==> src/rtl/seq_divider.sv <==
// Iterative restoring divider: 2N-bit dividend by N-bit divisor, one quotient bit per clock.
// Start/busy/done handshake; results and div_zero hold until the next completed division.
module seq_divider #(
    parameter int N = 5
) (
    input  logic           clk,
    input  logic           rst,
    input  logic           start,
    input  logic [2*N-1:0] dividend,
    input  logic [N-1:0]   divisor,
    output logic           busy,
    output logic           done,
    output logic [2*N-1:0] quotient,
    output logic [N-1:0]   remainder,
    output logic           div_zero
);

    localparam int CW = $clog2(2 * N);
    localparam logic [1:0] S_IDLE = 2'd0;
    localparam logic [1:0] S_RUN  = 2'd1;
    localparam logic [1:0] S_DONE = 2'd2;
    localparam logic [CW-1:0] LAST = CW'(2 * N - 1);

    logic [1:0]     state_q, state_d;
    logic [CW-1:0]  cnt_q, cnt_d;
    logic [2*N-1:0] work_q, work_d;
    logic [N-1:0]   dvs_q, dvs_d;
    logic [N-1:0]   rem_q, rem_d;
    logic [2*N-1:0] quotient_q, quotient_d;
    logic [N-1:0]   remainder_q, remainder_d;
    logic           dz_q, dz_d;

    logic [N:0]     p;
    logic           ge;
    logic [N-1:0]   rem_nx;
    logic [2*N-1:0] work_nx;

    // work_q shifts dividend bits out of the MSB while quotient bits enter at the LSB,
    // so after 2N iterations it holds the full quotient.
    always_comb begin
        p       = {rem_q, work_q[2*N-1]};
        ge      = (p >= {1'b0, dvs_q});
        rem_nx  = ge ? (p[N-1:0] - dvs_q) : p[N-1:0];
        work_nx = {work_q[2*N-2:0], ge};
    end

    always_comb begin
        state_d     = state_q;
        cnt_d       = cnt_q;
        work_d      = work_q;
        dvs_d       = dvs_q;
        rem_d       = rem_q;
        quotient_d  = quotient_q;
        remainder_d = remainder_q;
        dz_d        = dz_q;
        case (state_q)
            S_IDLE, S_DONE: begin
                if (start) begin
                    state_d = S_RUN;
                    cnt_d   = '0;
                    work_d  = dividend;
                    dvs_d   = divisor;
                    rem_d   = '0;
                end else begin
                    state_d = S_IDLE;
                end
            end
            S_RUN: begin
                work_d = work_nx;
                rem_d  = rem_nx;
                if (cnt_q == LAST) begin
                    state_d = S_DONE;
                    // A zero divisor yields all-ones naturally; the remainder is forced to 0.
                    if (dvs_q == '0) begin
                        quotient_d  = '1;
                        remainder_d = '0;
                        dz_d        = 1'b1;
                    end else begin
                        quotient_d  = work_nx;
                        remainder_d = rem_nx;
                        dz_d        = 1'b0;
                    end
                end else begin
                    cnt_d = cnt_q + CW'(1);
                end
            end
            default: state_d = S_IDLE;
        endcase
    end

    always_ff @(posedge clk or posedge rst) begin
        if (rst) begin
            state_q     <= S_IDLE;
            cnt_q       <= '0;
            work_q      <= '0;
            dvs_q       <= '0;
            rem_q       <= '0;
            quotient_q  <= '0;
            remainder_q <= '0;
            dz_q        <= 1'b0;
        end else begin
            state_q     <= state_d;
            cnt_q       <= cnt_d;
            work_q      <= work_d;
            dvs_q       <= dvs_d;
            rem_q       <= rem_d;
            quotient_q  <= quotient_d;
            remainder_q <= remainder_d;
            dz_q        <= dz_d;
        end
    end

    assign busy      = (state_q == S_RUN);
    assign done      = (state_q == S_DONE);
    assign quotient  = quotient_q;
    assign remainder = remainder_q;
    assign div_zero  = dz_q;

endmodule
==> config.mk <==
export PLATFORM = asap7
export DESIGN_NAME = seq_divider
export DESIGN_NICKNAME = d
export VERILOG_FILES = /design/src/rtl/seq_divider.sv
export SDC_FILE = /design/constraint.sdc
export NUM_CORES = 1
export LEC_CHECK = 0
export ABC_AREA = 0
export BUFFER_PORTS_ARGS = -buffer_cell BUFx4_ASAP7_75t_R
export CAP_MARGIN = 15
export CORE_MARGIN = 2.5
export CORE_UTILIZATION = 35
export CORNER = WC
export DETAILED_ROUTE_END_ITERATION = 12
export PLACE_DENSITY = 0.67
export SLEW_MARGIN = 20
export SYNTH_ARGS = -nofsm -noshare
export SYNTH_HDL_FRONTEND = slang
export SYNTH_SLANG_ARGS = --single-unit
==> constraint.sdc <==
# times in ps, capacitances in fF
create_clock -name clk -period 490 [get_ports clk]
set_clock_uncertainty 20 [all_clocks]
set_input_delay 49 -clock clk [delete_from_list [all_inputs] [get_ports clk]]
set_output_delay 49 -clock clk [all_outputs]
set_load 5 [all_outputs]
Word level (Yosys, flattened, before mapping) --
Index checks and enable logic that the tools add are counted.
Storage, ports and cells: word-level logic and storage cells 39, output and inout port bits 18, bits in registers 42, input bits 18
Operators by class: multiplexer cells 14, $add $sub $neg 2, magnitude comparators 1, reduce and logical (&&, ||, !) cells 8, equality and inequality tests 6
Operators by type and width (number):
- 2-to-1 mux 10 bit | 2
- one-hot mux 10 bit (2 select lines) | 1
- 2-to-1 mux 5 bit | 3
- one-hot mux 5 bit (2 select lines) | 1
- 2-to-1 mux 4 bit | 2
- one-hot mux 4 bit (2 select lines) | 1
- >= comparator 6 x 5 -> 1 bit | 1
- AND reduction 2 bit | 3
- zero test 5 bit | 1
- subtractor 5 bit | 1
- adder 4 x 1 -> 4 bit, second input constant | 1
- equality test 4 bit, second input constant | 1
- inequality test 2 bit, second input constant | 2
- one-hot mux 2 bit (2 select lines) | 1
- AND reduction 3 bit | 1
- equality test 2 x 1 -> 1 bit, second input constant | 1
- equality test 2 bit, second input constant | 1
- zero test 2 bit | 1
- 2-to-1 mux 1 bit | 2
- 2-to-1 mux 2 bit | 1
- inequality test 2 x 1 -> 1 bit, second input constant | 1
- nonzero test 2 bit | 1
- OR reduction 2 bit | 1

Depth between registers and ports, before layout --
Gate-level depths: netlist (run 1).
word-level depth 4, depth in mapped cells 9, gate-level depth less buffers 8

Least setup slack after synthesis (run 1) --
No wires, ideal clock.
path kind register to register, from register dvs_q[0], to register rem_q[4], period minus slack after synthesis 487.9 ps, setup slack 2.1 ps, arrival time 456.7 ps, path buffers 1, library setup time 11.2 ps, data required time 458.8 ps, stages on the path, launching flop included 10, cells stage by stage DFFASRHQNx1 > INVx1 > AND2x2 > FAx1 > MAJx2 > MAJx2 > XNOR2x2 > AO21x1 > AO32x1 > BUFx2
Between the ends: cells in the longest elaborated chain, start to end 3, elaborated cells between the ends (all ways) 4, classes of those cells 1 x add/sub; 1 x order compare; 2 x mux
Ends and longest elaborated chain:
- start, declared | line 27 | logic [N-1:0] dvs_q, dvs_d;
- start signal, assigned | line 105 | dvs_q <= dvs_d;
- subtractor 5 bit or >= comparator 6 x 5 -> 1 bit (tied branches) | line 43, 42
- 2-to-1 mux 5 bit (*) | line 43 | rem_nx = ge ? (p[N-1:0] - dvs_q) : p[N-1:0];
- one-hot mux 5 bit (2 select lines) (*) | line 56 | case (state_q)
- end signal, assigned | line 106 | rem_q <= rem_d;
- end, declared | line 28 | logic [N-1:0] rem_q, rem_d;
Mark *: on every way between the ends. The rest lies on a longest branch, timed or not. A chain may end at the register's enable or synchronous reset.

Final worst setup path (run 1) --
from register dvs_q[0], to register rem_q[3]
Same word-level chain as after synthesis.

==> impl_results.md, run 1 <==
* Warning count from the yosys run at 1
* Maximum fanout encountered on the critical timing path at 2
* Overall die area at approximately 200 um^2
* Total count of max-transition violations in the final report at 0
* Clock transition at path regs at roughly 60 ps
* Initial Util at 36.8%
* CTS tree: built
* Required @ worst endpoint at ~520 ps
* Internal reg-to-reg setup slack at roughly 15 ps
* Area share of the leading cell type in the synthesized netlist at between 50% and 60%
* Die Height at 14.3 um
* Worst hold slack across all endpoints at approximately 8 ps
* Number of primary I/O pins at 36
* Overall routed net length at between 500 and 600 um
* Slew at the pin closest to its max-slew limit at about 170 ps
* Last weighted congestion value of the routability-driven placer at around 0.53
* Final count of negative-setup-slack endpoints at 0
* Ratio of cells with drive above 1 in the final layout at between 30% and 40%
* Synth Instances at 196
* Clock latency on the worst-skew pair at 81 ps
* Part of the Yosys area used for sequential elements at approximately 53%
* Worst-case setup margin in the final layout at ~15 ps
* CTS sink count at 42
* Per-cell routed wire length at 1.66 um
* HPWL after DPL at between 400 and 500 um
* Horizontal extent of the die at 14.3 um
* Kind of path behind the tightest hold check: in -> reg
* Worst reg-to-reg path cell count at 8
* Worst Setup Slack post-DPL at ~23 ps
* Kind of start point of the critical path: register
* M2 track demand over resource at under 10%
* Data arrival time of the worst path at 504 ps
* Antenna diode count at 0
* FMAX at between 2000 and 2500 MHz
* Core utilization of the finished layout at around 48%
* Final worst-path cycle share at 97.0%
* M4 global-route usage at under 10%
* Worst Path Class, Setup: reg -> reg
* Global routing usage on M3 at under 10%
* Core Box Area at between 80 and 90 um^2
* Count of distinct cell types in the synthesized netlist at 30
* Rel. slew slack at between 40% and 50%
* Final cell area excluding filler cells at between 30 and 40 um^2
* First-pass GRT wire length at approximately 1000 um
* Overall global routing resource usage at 3.63%
* Instance area after placement at about 37 um^2
* CTS Root Buffer Type: BUFx2
* Area leader, netlist: DFFASRHQNx1
* Mean post-synth cell area at ~0.15 um^2
* Total clock buffers created by CTS at 5
* Kind of end point of the critical path: register
* Seq cells post-synth at between 40 and 50
* Largest cells by area after synthesis: DFFASRHQNx1 (53%), AO21x1 (5.2%), INVx1 (5.2%)
* Number of remaining DRC errors at 0
* Number of global-route vias before repair at 1965
* Area added between synthesis and finish at 29.8%
* PwrDens at between 10000 and 15000 nW/um^2
* Crit. Startpoint: dvs_q[0]
* Seq. cell area at roughly 16 um^2
* Time the final worst path needs with I/O delays and setup at 475 ps
* Largest net degree at the start of global routing at 27
* Maximum count of clock buffers along a single path at 2
* Worst setup endpoint: rem_q[3]
* Via count at ~2100
* Total count of hold-check failures in the final report at 0
* Total of cells resized after clock tree synthesis at 0
* Unrepaired setup endpoints after global routing: yes
* Iteration-0 DRC Markers at around 90
* GR Overflow Total at 0
* Dpl cells at between 300 and 400
* Fill count at 412
* Cell Rows at 33
* Max-Cap Viols at 0
* Capturing point of the worst reg2reg path: rem_q[3]
* Max VDD drop at 2630 uV
* Non-filler cells, final at 360
* Antenna-violating nets left at 0
* Run status: complete, no violations
* Cell area after synthesis at between 30 and 40 um^2
* Router iterations before antenna repair at 3
* Number of H-tree levels at 2
* Static Leakage at ~350 nW
* Total of buffers placed on input and output ports at 35
* Via-per-instance ratio at 5.85
* Combined area of the multi-input logic cells at 11.6 um^2
* Final #Nets at approximately 310
* Launching point of the worst reg2reg path: dvs_q[0]
* Busiest layer in global routing: M2
-- sequential cells by signal, summed over array words and instances, names as in the netlist --
name       cells
quotient      10
work_q        10
state_q        2
rem_q          5
remainder      5
dvs_q          5
div_zero       1
cnt_q          4
-- synthesized netlist by cell type --
cell type,instances
OR3x1,2
AO221x2,1
OA211x2,4
AOI22x1,9
OAI21x1,1
MAJx2,2
AO32x1,9
AOI21x1,4
NOR2x1,4
XOR2x2,1
AO221x1,1
OA22x2,1
NAND2x1,7
OR2x2,4
AND4x1,1
NAND2x2,1
FAx1,2
AO21x1,18
AND2x2,4
BUFx6f,2
OR4x1,1
INVx1,36
OA21x2,10
OAI22x1,8
DFFASRHQNx1,42
AND3x1,4
INVx2,4
XNOR2x2,4
BUFx2,8
TIEHIx1,1
-- kinds of logic (layout without fill, tap and decap cells) --
logic type      after synthesis  count (layout)  share of synthesized area (%)
buf+inv                      50             107                           8.86
flops                        42              42                           52.6
simple gates                 28              28                           8.38
xor+xnor                      5               5                           2.65
other cells                   1              42                          0.144
compound gates               66              66                           25.2
fa+ha+maj                     4               4                           2.21
-- metrics by stage --
stage                     setup TNS [ps]  power, mW
after floorplan                        0      0.389
after global placement                 0      0.438
after detailed placement               0      0.441
after CTS                              0      0.488
after global routing               -9.02      0.507
final                                  0      0.486
-- per-layer routing --
| metal | wire length, um | vias to the layer above |
|---|---|---|
| M5 | 44 | 0 |
| M6 | 0 | 0 |
| M3 | 272 | 129 |
| M2 | 225 | 1145 |
| M1 | - | 807 |
| M4 | 58 | 26 |
| M7 | 0 | - |
-- report_power, final --
part	internal, mW	switching [mW]	leakage, nW
Clock	0.0223	0.0258	14.3
Combinational	0.132	0.133	235
Sequential	0.138	0.0343	101
Total	0.293	0.193	351
-- what timing repair did --
item | CTS | global route
endpoints found under the hold margin | 28 | 10
setup endpoints to repair | 0 | 2
hold buffers | 4 | 10
setup buffers | 0 | 1
-- critical path, stage by stage (launching register included) --
cell         delay, ps
DFFASRHQNx1         99
INVx1               20
AND2x2              35
FAx1                53
FAx1                49
XOR2x2              60
AO21x1              25
XNOR2x2             59
OAI22x1             21
-- layout make-up --
class / instances / share of cell area (%)
Tie cell: 42 / 4.67
Clock buffer: 7 / 1.97
Tap cell: 66 / 4.89
Clock inverter: 1 / 0.185
Inverter: 40 / 4.63
Sequential cell: 42 / 40.5
Multi-Input combinational cell: 103 / 29.6
Timing Repair Buffer: 59 / 13.6
-- worst min path at each step --
stage,depth (start not counted),from,slack [ps],end
2_1_floorplan,1,divisor[3],44,dvs_q[3]
3_3_place_gp,1,remainder[1],63,remainder[1]
3_5_place_dp,1,remainder[1],63,remainder[1]
4_1_cts,3,dividend[1],1,work_q[1]
5_1_grt,3,divisor[3],0.6,dvs_q[3]
6_report,3,divisor[3],8,dvs_q[3]
-- layout by cell type (no fill, tap or decap), types with 5 or more instances in the layout --
cell type    instances
OA21x2              10
TIEHIx1             42
AO21x1              18
BUFx2               28
AO32x1               9
INVx2                5
DFFASRHQNx1         42
AOI22x1              9
NAND2x1              7
OAI22x1              8
BUFx4               35
INVx1               35
(Power assumes the default switching activity.)
==> run 2: changes to the inputs <==
--- a/config.mk
+++ b/config.mk
@@ -12,6 +12,8 @@
 export CORE_UTILIZATION = 35
 export CORNER = WC
 export DETAILED_ROUTE_END_ITERATION = 12
+export GPL_TIMING_DRIVEN = 1
+export MAX_ROUTING_LAYER = M5
 export PLACE_DENSITY = 0.67
 export SLEW_MARGIN = 20
 export SYNTH_ARGS = -nofsm -noshare
==> run 2 against run 1 <==
Compared with the run above: die area stayed put; count of clock-buffer cells in the layout shrank 1; sequential share of layout area is 0.090 points higher; sequential power hardly changed; power shrank 1.5%; fmax shrank 0.27%; core utilization fell by 0.11 points; clock power is 16% lower; flip-flop and latch count did not move; critical path type unchanged; largest cell class unchanged; first-iteration DRC count decreased by 37%; final cell count up 0.28%.
==> impl_results.md, run 2 (same netlist as run 1, synthesis figures left out) <==
* Run status: complete, no violations
* Die Height at around 14 um
* CP max stage cell: DFFASRHQNx1
* Via-per-instance ratio at around 6
* Worst Path Class, Setup: reg -> reg
* Worst Setup Slack post-DPL at between 20 and 25 ps
* Clock group share of total power at roughly 8.5%
* Maximum fanout encountered on the critical timing path at 2
* Final cell area excluding filler cells at 39.2 um^2
* Total of cells resized after clock tree synthesis at 0
* Ratio of cells with drive above 1 in the final layout at a little over a third
* Largest net degree at the start of global routing at 27
* Worst hold slack across all endpoints at 6.20 ps
* Largest stage delay on the critical path at 98 ps
* CTS Root Buffer Type: BUFx2
* Cell Rows at 33
* Antenna-violating nets left at 0
* Unrepaired setup endpoints after global routing: yes
* First-pass GRT wire length at roughly 970 um
* Data arrival time of the worst path at 504 ps
* Time the final worst path needs with I/O delays and setup at ~480 ps
* Part of the power in registers at between 30% and 40%
* Comb power frac at a little under three fifths
* Kind of start point of the critical path: register
* CTS sink count at between 40 and 50
* Overall global routing resource usage at 4.72%
* Kind of end point of the critical path: register
* Overall routed net length at around 600 um
* Router iterations before antenna repair at 4
* Horizontal extent of the die at 14.3 um
* FMAX at 2100 MHz
* HPWL after DPL at between 400 and 500 um
* Instance area after placement at about 37 um^2
* Initial Util at 36.8%
* Internal power contribution at between 0.2 and 0.3 mW
* Switching power at approximately 0.19 mW
* Core Box Area at between 80 and 90 um^2
* Rel. slew slack at 48.0%
* Total clock buffers created by CTS at 5
* Final worst-path cycle share at 97.2%
* Antenna diode count at 0
* Max VDD drop at 2690 uV
* Number of remaining DRC errors at 0
* Kind of path behind the tightest hold check: in -> reg
* Static Leakage at 348 nW
* GR Overflow Total at 0
* Max-Cap Viols at 0
* Final #Nets at between 300 and 400
* Clock transition at path regs at approximately 62 ps
* Number of H-tree levels at 2
* Clock latency on the worst-skew pair at 82 ps
* Worst-case setup margin in the final layout at roughly 14 ps
* Core utilization of the finished layout at between 40% and 50%
* Slew at the pin closest to its max-slew limit at between 150 and 200 ps
* Via count at 2120
* PwrDens at 12200 nW/um^2
* Required @ worst endpoint at a little over 500 ps
* Area added between synthesis and finish at 29.6%
* Overall die area at ~200 um^2
* Number of global-route vias before repair at 1919
* CTS tree: built
* Final count of negative-setup-slack endpoints at 0
* Net switching fraction of the power at between 40% and 50%
* Fill count at 426
* Maximum count of clock buffers along a single path at 2
* Last weighted congestion value of the routability-driven placer at a little under 0.6
* Total of buffers placed on input and output ports at 35
* Per-cell routed wire length at between 1.5 and 2 um
* Iteration-0 DRC Markers at 57
* Sum of negative setup slack at 0 ps
* Total count of max-transition violations in the final report at 0
* Total count of hold-check failures in the final report at 0
* Cell chain of the critical path: INVx1 > AND2x2 > FAx1 > FAx1 > XOR2x2 > AO21x1 > XNOR2x2 > OAI22x1
* Number of primary I/O pins at 36
* Leading cell types in the layout, fill and taps excluded: DFFASRHQNx1 (42), TIEHIx1 (42), INVx1 (35), BUFx4 (35), BUFx2 (29)
* Most repeated library cell on the critical path: FAx1
## run 2: cell types whose count changed in the layout (fill, tap and decap cells not counted), sizes merged
cell	change
INV	+1
## run 2: critical path, delay by kind of cell, from the launching register on
| family | cells | cell delay (ps) |
|---|---|---|
| xor gates and xnor gates | 2 | 119 |
| adders and majority gates | 2 | 104 |
| DFF | 1 | 98 |
| AOI/OAI and AO/OA | 2 | 46 |
| and+or+nand+nor | 1 | 35 |
| buffers and inverters | 1 | 20 |
## run 2: power by group through the flow
| stage | Sequential [mW] | Combinational (mW) | Clock, mW |
|---|---|---|---|
| floorplan | 0.173 | 0.216 | 0 |
| global placement | 0.175 | 0.263 | 0 |
| detailed placement | 0.176 | 0.265 | 0 |
| CTS | 0.174 | 0.266 | 0.0412 |
| global route | 0.176 | 0.280 | 0.0438 |
| finish | 0.173 | 0.266 | 0.0407 |
## run 2: path summary, 6_finish.rpt
kind                             start          end  slack, ps  cells after the start
max                           dvs_q[0]     rem_q[3]         14                      8
min in group asynchronous          rst  quotient[9]         12                      3
min reg2reg                  work_q[4]  quotient[5]         56                      1
max reg2reg                   dvs_q[0]     rem_q[3]         14                      8
max in group asynchronous          rst    work_q[4]        298                      4
min                        dividend[0]    work_q[0]          6                      3
## run 2: cell type report
| cell class | instances | area (um^2) | share of cell area (%) |
|---|---|---|---|
| flip-flops and latches | 42 | 15.9 | 40.6 |
| multi-input cells | 103 | 11.6 | 29.7 |
| repair buffers | 60 | 5.41 | 13.8 |
| well taps | 66 | 1.92 | 4.91 |
| tie cells | 42 | 1.84 | 4.68 |
| inverters | 40 | 1.82 | 4.65 |
| clock buffers | 6 | 0.539 | 1.37 |
| clock inverters | 2 | 0.146 | 0.372 |
## run 2: stage by stage
| stage | instances | total power, mW |
|---|---|---|
| 2_1_floorplan | 237 | 0.389 |
| 3_5_place_dp | 337 | 0.441 |
| 6_report | 361 | 0.479 |
| 4_1_cts | 349 | 0.480 |
| 3_3_place_gp | 337 | 0.438 |
| 5_1_grt | 361 | 0.500 |
## run 2: timing repair
item | in CTS | in global routing
setup buffers | 0 | 1
hold buffers | 4 | 11
setup endpoints to repair | 0 | 2
hold endpoints to repair | 28 | 11
## run 2: layer usage
metal	wire length (um)	GRT usage [%]	vias to the layer above	share of wire, %
M1	-	-	808	-
M6	0	-	0	0
M3	277	6.77	136	46
M4	57	1.06	30	9.5
M7	0	-	-	0
M5	38	2.22	0	6.3
M2	228	7.75	1146	38
==> run 3: changes to the inputs <==
--- a/config.mk
+++ b/config.mk
@@ -11,8 +11,9 @@
 export CORE_MARGIN = 2.5
 export CORE_UTILIZATION = 35
 export CORNER = WC
+export CTS_CLUSTER_SIZE = 8
 export DETAILED_ROUTE_END_ITERATION = 12
-export GPL_TIMING_DRIVEN = 1
+export GPL_TIMING_DRIVEN = 0
 export MAX_ROUTING_LAYER = M5
 export PLACE_DENSITY = 0.67
 export SLEW_MARGIN = 20
==> run 3 against run 2 <==
Compared with the run above: fmax decreased by 1.7%; core utilization increased by 0.78 points; register-to-register slack got worse by 8 ps; final cell count increased by 0.28%; critical path depth unchanged; die area unchanged; largest power group unchanged; largest cell class unchanged; critical path type unchanged; sequential power about the same; hold slack got worse by 2.8 ps; global-route usage increased by 0.065 points; first-iteration DRC count increased by 14%; worst setup slack got worse by 8.3 ps.
==> impl_results.md, run 3 (same netlist as run 1, synthesis figures left out) <==
* Clock latency on the worst-skew pair at 82 ps
* Time the final worst path needs with I/O delays and setup at slightly below 500 ps
* Required @ worst endpoint at ~530 ps
* Seq. cell area at roughly 16 um^2
* Worst hold slack across all endpoints at 3.37 ps
* Rel. slew slack at 64.4%
* Clock transition at path regs at 58 ps
* Area added between synthesis and finish at 31.7%
* Overall die area at just over 200 um^2
* Clock group share of total power at 9.8%
* Leading cell types in the layout, fill and taps excluded: DFFASRHQNx1 (42), TIEHIx1 (42), INVx1 (35), BUFx4 (35), BUFx2 (27)
* Number of global-route vias before repair at ~1900
* Unrepaired setup endpoints after global routing: yes
* Largest net degree at the start of global routing at 25
* Final count of negative-setup-slack endpoints at 0
* Cell chain of the critical path: INVx1 > AND2x2 > FAx1 > MAJx2 > MAJx2 > XNOR2x2 > AND3x1 > AO221x2
* Iteration-0 DRC Markers at 65
* HPWL after DPL at ~480 um
* PwrDens at ~12000 nW/um^2
* CTS Root Buffer Type: BUFx2
* Maximum count of clock buffers along a single path at 2
* Switching power at ~0.19 mW
* Total count of hold-check failures in the final report at 0
* CTS sink count at 42
* Via-per-instance ratio at just under 6
* Kind of start point of the critical path: register
* Initial Util at 36.8%
* Total count of max-transition violations in the final report at 0
* Final #Nets at roughly 320
* First-pass GRT wire length at slightly below 1000 um
* CP max stage cell: DFFASRHQNx1
* Non-filler cells, final at approximately 360
* FMAX at roughly 2100 MHz
* Router iterations before antenna repair at 4
* Max-Cap Viols at 0
* Total clock buffers created by CTS at 5
* Worst Path Class, Setup: reg -> reg
* Instance area after placement at about 38 um^2
* Maximum fanout encountered on the critical timing path at 2
* Kind of end point of the critical path: register
* Number of primary I/O pins at 36
* Kind of path behind the tightest hold check: in -> reg
* Via count at between 2000 and 2500
* Most repeated library cell on the critical path: MAJx2
* Largest stage delay on the critical path at ~110 ps
* Internal power contribution at 0.298 mW
* CTS tree: built
* Static Leakage at roughly 370 nW
* Cell Rows at 33
* Net switching fraction of the power at between 30 and 40%
* Overall routed net length at roughly 600 um
* Core Box Area at approximately 82 um^2
* Data arrival time of the worst path at 521 ps
* Dpl cells at ~340
* Run status: complete, no violations
* Max VDD drop at around 2600 uV
* Overall global routing resource usage at 4.79%
* Antenna diode count at 0
* Sum of internal, switching and leakage power at 0.493 mW
* Die Height at around 14 um
* Final cell area excluding filler cells at 39.9 um^2
* Number of remaining DRC errors at 0
* Per-cell routed wire length at around 1.7 um
* Total of buffers placed on input and output ports at 35
* Ratio of cells with drive above 1 in the final layout at roughly 36%
* Fill count at around 450
* Last weighted congestion value of the routability-driven placer at 0.600
* Combined area of the multi-input logic cells at ~12 um^2
* GR Overflow Total at 0
* Comb power frac at a little under three fifths
* Slew at the pin closest to its max-slew limit at between 100 and 150 ps
* Horizontal extent of the die at around 14 um
* Part of the power in registers at approximately a third
* Antenna-violating nets left at 0
* Number of H-tree levels at 2
* Final worst-path cycle share at around 99%
[run 3: cell count changes in the layout (fill, tap and decap cells not counted), sizes merged]
cell  change
BUF       +2
INV       -1
[run 3: final timing paths]
| check | slack [ps] | endpoint | cells past startpoint | startpoint |
|---|---|---|---|---|
| min | 3 | work_q[3] | 3 | dividend[3] |
| min reg2reg | 57 | quotient[5] | 1 | work_q[4] |
| min in group asynchronous | 19 | quotient[9] | 4 | rst |
| max reg2reg | 5 | remainder[4] | 8 | dvs_q[0] |
| max | 5 | remainder[4] | 8 | dvs_q[0] |
| max in group asynchronous | 327 | dvs_q[1] | 5 | rst |
[run 3: routing by layer]
layer / part of all wire (%) / up-vias / GRT usage [%] / wire length (um)
M1: - / 810 / - / -
M2: 38 / 1152 / 8.06 / 236
M3: 47 / 112 / 6.80 / 290
M4: 8.0 / 23 / 1.27 / 49
M5: 6.2 / 0 / 1.89 / 38
M6: 0 / 0 / - / 0
M7: 0 / - / - / 0
[run 3: timing repair]
item,4_1_cts,5_1_grt
pin swaps,0,6
setup buffers,2,3
endpoints found under the setup margin,6,3
endpoints found under the hold margin,21,6
resized for setup,0,0
hold buffers,5,6
[run 3: stage by stage]
step / util (%) / setup TNS, ps / worst slack (ps)
after floorplan: - / 0 / 2.14
after global routing: 48.5 / -52.6 / -12.1
final: 48.5 / 0 / 5.30
after global placement: 45.7 / -14.8 / -14.8
after detailed placement: 46.1 / -27.5 / -16.6
after CTS: 47.7 / 0 / 2.54
[run 3: worst max-delay path, delay by kind of cell, from the launching register on]
kind	cells	cell delay [ps]
adders and majority gates	3	158
DFF	1	106
and+or+nand+nor	2	73
xor gates and xnor gates	1	46
AOI/OAI and AO/OA	1	31
buffers and inverters	1	24
[run 3: layout make-up]
class	instances	area share [%]
Tap cell	66	4.83
Clock buffer	7	1.94
Timing Repair Buffer	52	12.7
Multi-Input combinational cell	103	29.2
Tie cell	42	4.61
Clock inverter	1	0.183
Buffer	9	2.01
Sequential cell	42	39.9
Inverter	40	4.61
[run 3: power by group through the flow]
| stage | sequential (mW) | combinational (mW) | clock (mW) |
|---|---|---|---|
| 6_report | 0.174 | 0.271 | 0.0482 |
| 5_1_grt | 0.178 | 0.286 | 0.0512 |
| 4_1_cts | 0.174 | 0.271 | 0.0489 |
| 3_5_place_dp | 0.178 | 0.266 | 0 |
| 3_3_place_gp | 0.178 | 0.263 | 0 |
| 2_1_floorplan | 0.173 | 0.216 | 0 |
